==> src/rtl/count_0_stream.sv <==
// Streaming multi-channel zero/one bit counter: accumulates per-beat popcounts
// over a frame and hands out a saturated total with a sticky overflow flag.
module count_0_stream #(
  parameter int WIDTH    = 8,
  parameter int CHANNELS = 4,
  parameter int CNT_BITS = 8
) (
  input  logic                      i_clk,
  input  logic                      i_rst_n,
  input  logic                      i_flush,
  input  logic                      i_mode,
  input  logic [CHANNELS*WIDTH-1:0] i_data,
  input  logic                      i_valid,
  input  logic                      i_last,
  output logic                      o_in_ready,
  output logic                      o_out_valid,
  input  logic                      i_out_ready,
  output logic [CNT_BITS-1:0]       o_count,
  output logic                      o_overflow
);

  localparam int NB = CHANNELS * WIDTH;
  localparam int PW = $clog2(NB + 1);
  localparam int SW = ((CNT_BITS > PW) ? CNT_BITS : PW) + 1;
  localparam logic [CNT_BITS-1:0] MAX = {CNT_BITS{1'b1}};

  typedef enum logic [1:0] {
    IDLE = 2'd0,
    ACC  = 2'd1,
    DONE = 2'd2
  } state_t;

  state_t              state_q, state_d;
  logic [CNT_BITS-1:0] acc_q, acc_d;
  logic                ovf_q, ovf_d;
  logic                mode_q, mode_d;
  logic [CNT_BITS-1:0] count_q, count_d;
  logic                oovf_q, oovf_d;

  logic                accept;
  logic                eff_mode;
  logic [NB-1:0]       beat_bits;
  logic [PW-1:0]       beat_cnt;
  logic [CNT_BITS-1:0] base;
  logic [SW-1:0]       sum_ext;
  logic                sat;
  logic [CNT_BITS-1:0] acc_new;
  logic                ovf_new;

  assign accept = i_valid & o_in_ready;

  // First beat of a frame uses the live mode; later beats use the latched one.
  always_comb begin
    eff_mode  = (state_q == IDLE) ? i_mode : mode_q;
    beat_bits = eff_mode ? i_data : ~i_data;
    beat_cnt  = '0;
    for (int ch = 0; ch < CHANNELS; ch++) begin
      for (int b = 0; b < WIDTH; b++) begin
        beat_cnt = beat_cnt + PW'(beat_bits[ch*WIDTH+b]);
      end
    end
  end

  always_comb begin
    base    = (state_q == IDLE) ? '0 : acc_q;
    sum_ext = SW'(base) + SW'(beat_cnt);
    sat     = (sum_ext > SW'(MAX));
    acc_new = sat ? MAX : sum_ext[CNT_BITS-1:0];
    ovf_new = ((state_q == IDLE) ? 1'b0 : ovf_q) | sat;
  end

  always_ff @(posedge i_clk or negedge i_rst_n) begin
    if (!i_rst_n) begin
      state_q <= IDLE;
      acc_q   <= '0;
      ovf_q   <= 1'b0;
      mode_q  <= 1'b0;
      count_q <= '0;
      oovf_q  <= 1'b0;
    end else begin
      state_q <= state_d;
      acc_q   <= acc_d;
      ovf_q   <= ovf_d;
      mode_q  <= mode_d;
      count_q <= count_d;
      oovf_q  <= oovf_d;
    end
  end

  always_comb begin
    state_d = state_q;
    if (i_flush) begin
      state_d = IDLE;
    end else begin
      case (state_q)
        IDLE:    if (accept) state_d = i_last ? DONE : ACC;
        ACC:     if (accept && i_last) state_d = DONE;
        DONE:    if (i_out_ready) state_d = IDLE;
        default: state_d = IDLE;
      endcase
    end
  end

  // Datapath updates; the published result only changes on a frame's last beat.
  always_comb begin
    acc_d   = acc_q;
    ovf_d   = ovf_q;
    mode_d  = mode_q;
    count_d = count_q;
    oovf_d  = oovf_q;
    if (i_flush) begin
      acc_d = '0;
      ovf_d = 1'b0;
    end else if (accept) begin
      acc_d = acc_new;
      ovf_d = ovf_new;
      if (state_q == IDLE) mode_d = i_mode;
      if (i_last) begin
        count_d = acc_new;
        oovf_d  = ovf_new;
      end
    end else if (state_q == DONE && i_out_ready) begin
      acc_d = '0;
      ovf_d = 1'b0;
    end
  end

  always_comb begin
    o_in_ready  = (state_q != DONE);
    o_out_valid = (state_q == DONE);
    o_count     = count_q;
    o_overflow  = oovf_q;
  end

endmodule

==> config.mk <==
export PLATFORM = ihp-sg13g2
export DESIGN_NAME = count_0_stream
export DESIGN_NICKNAME = d
export VERILOG_FILES = /design/src/rtl/count_0_stream.sv
export SDC_FILE = /design/constraint.sdc
export NUM_CORES = 1
export LEC_CHECK = 0
export ABC_AREA = 1
export BUFFER_PORTS_ARGS = -buffer_cell sg13g2_buf_2
export CAP_MARGIN = 25
export CORE_MARGIN = 25
export CORE_UTILIZATION = 53
export CTS_BUF_LIST = sg13g2_buf_16
export DETAILED_ROUTE_END_ITERATION = 10
export PLACE_DENSITY = 0.78
export SLEW_MARGIN = 20
export SYNTH_ARGS = -nofsm -noshare
export SYNTH_HDL_FRONTEND = slang
export SYNTH_SLANG_ARGS = --single-unit
==> constraint.sdc <==
create_clock -name i_clk -period 3.1 [get_ports i_clk]
set_input_delay 0.31 -clock i_clk [delete_from_list [all_inputs] [get_ports i_clk]]
set_output_delay 0.31 -clock i_clk [all_outputs]
set_load 0.05 [all_outputs]
==> results of run 1 <==
## layout by cell type (no fill, tap or decap)
cell type	n
buf_1	54
xor2_1	15
nand3_1	28
nand2b_2	2
xnor2_1	49
nand3b_1	3
nand2b_1	11
inv_2	1
a21oi_2	4
nand2_2	64
nor2b_1	12
dfrbpq_1	19
a21oi_1	19
o21ai_1	16
buf_4	1
a22oi_1	1
buf_8	2
nor3_1	1
dfrbpq_2	2
nor2_1	24
inv_1	35
buf_2	51
nor2_2	3
nand2_1	67
inv_4	3
buf_16	5
and2_1	6
a21o_1	2
## sequential cells by signal (all words and copies together), names as in the netlist
register    flops
acc_q           8
o_count         8
state_q         2
mode_q          1
o_overflow      1
ovf_q           1
## stage by stage
step | TNS, ns | cell area, um2
after floorplan | 0 | 4670
after global placement | -0.272 | 5210
after detailed placement | -2.59 | 5210
after CTS | 0 | 5630
after global routing | -7.15 | 5730
final | -1.19 | 5730
## cells in the mapped netlist, drive strengths merged
cell type and instances:
a21o 2, a21oi 23, a22oi 1, and2 6, buf 8, dfrbpq 21, inv 36, nand2 131
nand2b 13, nand3 28, nand3b 3, nor2 27, nor2b 12, nor3 1, o21ai 16, xnor2 49
xor2 15
## layer usage
layer,track usage,part of all wire,vias up
Metal5,0,0,-
Metal1,-,-,1454
Metal4,0,0.041,0
Metal3,0.0825,0.38,50
Metal2,0.170,0.58,1113
## final cells by class
type | count | area (um2)
Clock buffer | 5 | 227
Clock inverter | 3 | 16.3
Fill cell | 446 | 2720
Inverter | 36 | 214
Multi-Input combinational cell | 327 | 3320
Sequential cell | 21 | 1030
Timing Repair Buffer | 108 | 916
## cell families (layout without fill, tap and decap cells)
logic type | count (synthesis) | after routing | synth area share
xor gates and xnor gates | 64 | 64 | 0.199
buffers and inverters | 44 | 152 | 0.0738
and+or+nand+nor | 221 | 221 | 0.421
DFF | 21 | 21 | 0.220
AOI/OAI and AO/OA | 42 | 42 | 0.0858
## how the worst min path moves through the flow
| stage | to | start | cells past startpoint | slack (ns) |
|---|---|---|---|---|
| global route | ovf_q | ovf_q | 2 | 0.31 |
| finish | acc_q[7] | acc_q[7] | 2 | 0.29 |
| CTS | acc_q[7] | acc_q[7] | 2 | 0.30 |
| detailed placement | acc_q[7] | acc_q[7] | 2 | 0.29 |
| global placement | acc_q[7] | acc_q[7] | 2 | 0.28 |
| floorplan | acc_q[7] | acc_q[7] | 2 | 0.27 |
## critical path, delay by kind of cell, from the launching register on
family | cells | cell delay, ns
simple gates | 12 | 0.68
flops | 1 | 0.20
buf+inv | 5 | 0.40
compound gates | 3 | 0.34
xor+xnor | 10 | 1.44
## repair_timing
item | 4_1_cts | 5_1_grt
resized for setup | 7 | 2
pin swaps | 12 | 17
setup endpoints to repair | 18 | 18
setup buffers | 21 | 12
==> out/metrics.csv, run 1 <==
metric,value,unit
outcome,"finished, violations left",
violations in the final reports,setup timing,
Most common cell on crit path,nand2_2,
CP Launch Point,state_q[1],
global route total overflow,0,
Row Count,24,
H-tree depth,2,
"slowest stage delay, CP",0.20,ns
Die Area,0.0207,mm2
hold-fix buffers at CTS,0,
area of the mapped netlist,0.00467,mm2
FMAX,315,MHz
final hold violation count,0,
# port buffers,49,
clock skew,0.00114,ns
Die Width,144,um
Yosys warnings,1,
TritonCTS Buffers,5,
worst setup path endpoint,o_count[0],
later-pin clock latency in the skew report,0.13,ns
library cells used by synthesis,25,
# diodes,0,
Core ar.,0.00845,mm2
placed insts,459,
post-synth net total,431,
Rel. slew slack,0.901,
worst endpoint required time,3.12,ns
period utilization,1.02,
routed len/inst,18.2,um
"Reg clk slew, reported paths",0.02,ns
antenna violations before repair,0,
synthesis-stage register bit count,21,
Max-cap violations,0,
Die Y,144,um
largest net degree at the start of global routing,9,
worst hold margin,0.292,ns
post-layout min period,3.18,ns
global-route wire length before repair,14700,um
Detailed Route WL,9090,um
"Setup violations, final",18,
final worst-path setup slack,-0.0765,ns
CTS Sinks,21,
worst path arrival time,3.19,ns
Initial Utilization,0.553,
Startpoint Class,flop,
critical path class,flop to flop,
TritonCTS clock tree,built,
post-layout util,0.678,
Post-Layout Cell Count,500,
RSZ-0062 raised after global routing,true,
global-route usage over all layers,0.0605,
Vias,2617,
R2R Setup Slk,-0.08,ns
pre-CTS setup slack,-0.153,ns
# nets final,538,
num tapcells,0,
largest area contributor in the netlist,dfrbpq_1,
Root Driver,buf_16,
DP HPWL,7340,um
DRC Markers,0,
fraction of layout cells with a size suffix above 1,0.276,
WL Metal4,369,um
"Seq/Total Area, Yosys",0.220,
worst reg2reg path startpoint,state_q[1],
terminus of the critical flop-to-flop path,o_count[0],
CP Capture Type,flop,
drt via density,5.23,
Metal3 Routed Length,3420,um
Avg Inst Size Synth,11.9,um2
"Slew Viols, Final",0,
Worst Hold Class,flop to flop,
Routed Antenna Nets,0,
ranking of synthesized cells by area,"dfrbpq_1 22%, xnor2_1 15%, nand2_2 14%, nand2_1 11%, nand3_1 5.4%",
number of I/O pins,50,
wl on Metal2,5300,um
routability cong.,0.512,
worst-margin pin slew,0.248,ns
worst r2r path cells,30,
maximum clock path buffer count,2,
"Slowest-stage cell, CP",dfrbpq_2,
area delta synth->final,22.6,%
DR iter-0 viols,157,
Detailed Routing Iterations Pass 1,4,
Yosys top cell area share,0.220,
vias in the first global route,2573,
maximum fanout along the worst path,8,
Post-Syn Instances,392,
pins over their fanout limit,0,
Power of run 1 is left out: the tool's default activity adds up to more than one toggle a clock period on the data nets, which glitch-free logic cannot reach.
==> run 2, diff against run 1 <==
Settings changed: BUFFER_PORTS_ARGS -buffer_cell sg13g2_buf_2 to -buffer_cell sg13g2_buf_4, CORE_ASPECT_RATIO set to 1.1, SLEW_MARGIN 20 to 10.
==> run 2 against run 1 <==
  * Clock skew increased by 0.0011 ns
  * Sequential share of layout area shrank 1.6 points
  * Critical path type unchanged
  * Non-clock buffer count rose by 39
  * The flow still finishes with violations (setup timing)
  * Cell count increased by 7.8%
==> out/metrics.csv, run 2 (synthesis results as in run 1) <==
metric,value,unit,change
num tapcells,0,,unchanged
critical path class,flop to flop,,
# nets final,577,,+7.2%
TritonCTS Buffers,5,,unchanged
Die Width,140,um,-3.0%
Most common cell on crit path,buf_1,,
largest net degree at the start of global routing,9,,unchanged
maximum clock path buffer count,2,,unchanged
pins over their fanout limit,0,,unchanged
Core ar.,0.00839,mm2,-0.67%
"Endpoint, Worst Hold",acc_q[5],,
DP HPWL,7250,um,-1.2%
global route total overflow,0,,unchanged
outcome,"finished, violations left",,
# port buffers,49,,unchanged
hold-fix buffers at CTS,0,,unchanged
global-route usage over all layers,0.0627,,+0.00225
Vias,2902,,+11%
TritonCTS clock tree,built,,
violations in the final reports,setup timing,,
Die Y,148,um,+3.2%
R2R Setup Slk,-0.51,ns,-0.44 ns
Routed Antenna Nets,0,,unchanged
"Slew Viols, Final",0,,unchanged
# diodes,0,,unchanged
Rel. slew slack,0.903,,+0.00217
GR Metal4 Demand/Resource,0,,unchanged
post-layout util,0.750,,+0.0716
worst reg2reg path startpoint,state_q[1],,
"Reg clk slew, reported paths",0.02,ns,about the same
number of I/O pins,50,,unchanged
global-route wire length before repair,15400,um,+4.7%
"CP delay by family, top",buffers and inverters,,
Die Area,0.0207,mm2,about the same
H-tree depth,2,,unchanged
Post-Layout Cell Count,539,,+7.8%
TNS Setup,-4.35,ns,-3.16 ns
routability cong.,0.522,,+1.9%
Crit path buffers/inverters,39,,+34
Initial Utilization,0.557,,+0.00371
hold_sp,acc_q[5],,
Metal2 track demand over resource,0.181,,+0.0104
"Setup violations, final",19,,+1
Row Count,25,,+4.2%
Detailed Routing Iterations Pass 1,4,,unchanged
grt peak-use layer,Metal2,,
drt via density,5.38,,+2.9%
Max-cap violations,0,,unchanged
"Slowest-stage cell, CP",dfrbpq_2,,
Metal3 Track Usage GR,0.0826,,about the same
Startpoint Class,flop,,
RSZ-0062 raised after global routing,true,,
area delta synth->final,34.7,%,
DR iter-0 viols,306,,+95%
routed len/inst,20.3,um,+12%
hold path cells,2,,unchanged
"slowest stage delay, CP",0.20,ns,about the same
CP Capture Type,flop,,
Root Driver,buf_16,,
vias in the first global route,2601,,+1.1%
final worst-path setup slack,-0.514,ns,-0.437 ns
period utilization,1.17,,+0.141
worst endpoint required time,3.10,ns,-0.02 ns
post-layout min period,3.61,ns,+0.437 ns
"commonest non-fill, non-tap cell in the layout",buf_1,,
clock skew,0.00228,ns,+0.00114 ns
placed insts,454,,-1.1%
Worst Hold Class,flop to flop,,
layout filler cell count,413,,-7.4%
terminus of the critical flop-to-flop path,mode_q,,
Detailed Route WL,11000,um,+21%
worst-margin pin slew,0.243,ns,-0.00545 ns
maximum fanout along the worst path,5,,-3
most frequent cells in the layout,"93 x buf_1, 66 x nand2_1, 65 x nand2_2",,
final hold violation count,0,,unchanged
CTS Sinks,21,,unchanged
antenna violations before repair,0,,unchanged
fraction of layout cells with a size suffix above 1,0.263,,-0.0125
FMAX,277,MHz,-12%
DRC Markers,0,,unchanged
later-pin clock latency in the skew report,0.13,ns,about the same
worst r2r path cells,44,,+47%
worst path arrival time,3.61,ns,+0.42 ns
## run 2: cell types whose count changed in the layout (fill, tap and decap cells not counted)
cell	delta
nor2_2	+1
nand2b_2	+1
nand2_2	+1
a21oi_1	-1
nand2b_1	-1
a21oi_2	+1
buf_4	+48
buf_1	+39
buf_2	-48
nand2_1	-1
nor2_1	-1
## run 2: metrics by stage
step / hold slack [ns] / instance area, um2 / worst slack (ns)
2_1_floorplan: 0.272 / 4670 / 0.171
6_report: 0.300 / 6290 / -0.514
4_1_cts: 0.292 / 5910 / 0.00394
5_1_grt: 0.317 / 6290 / -0.767
3_5_place_dp: 0.284 / 5430 / -0.137
3_3_place_gp: 0.286 / 5430 / -0.00264
## run 2: layout make-up
type	count	area, um2	share of cell area
repair buffers	147	1460	0.232
multi-input cells	327	3340	0.531
inverters	36	214	0.0340
clock buffers	5	227	0.0360
flip-flops and latches	21	1030	0.164
clock inverters	3	16.3	0.00260
## run 2: worst max path at each step
stage | slack [ns] | from | cells after the start | end
6_report | -0.51 | state_q[1] | 44 | mode_q
5_1_grt | -0.77 | state_q[1] | 44 | mode_q
4_1_cts | 0.004 | state_q[0] | 29 | acc_q[3]
3_5_place_dp | -0.14 | i_mode | 30 | acc_q[0]
3_3_place_gp | -0.003 | i_mode | 28 | acc_q[0]
2_1_floorplan | 0.17 | state_q[0] | 34 | o_count[6]
## run 2: repair_timing
item                       CTS  global route
pin swaps                   11            13
setup buffers               30            47
gates resized for setup      5            11
setup endpoints to repair   18            18
## run 2: worst min-delay path, cell delays in order (launching register included)
cell and delay (ns):
dfrbpq_1 0.17, nand2_1 0.05, nand2_2 0.04
## run 2: metal layers
layer	routed length (um)	up-vias
Metal1	-	1526
Metal2	6400	1254
Metal3	3720	120
Metal4	832	2
Metal5	1	-
Power of run 2 is left out for the same reason.
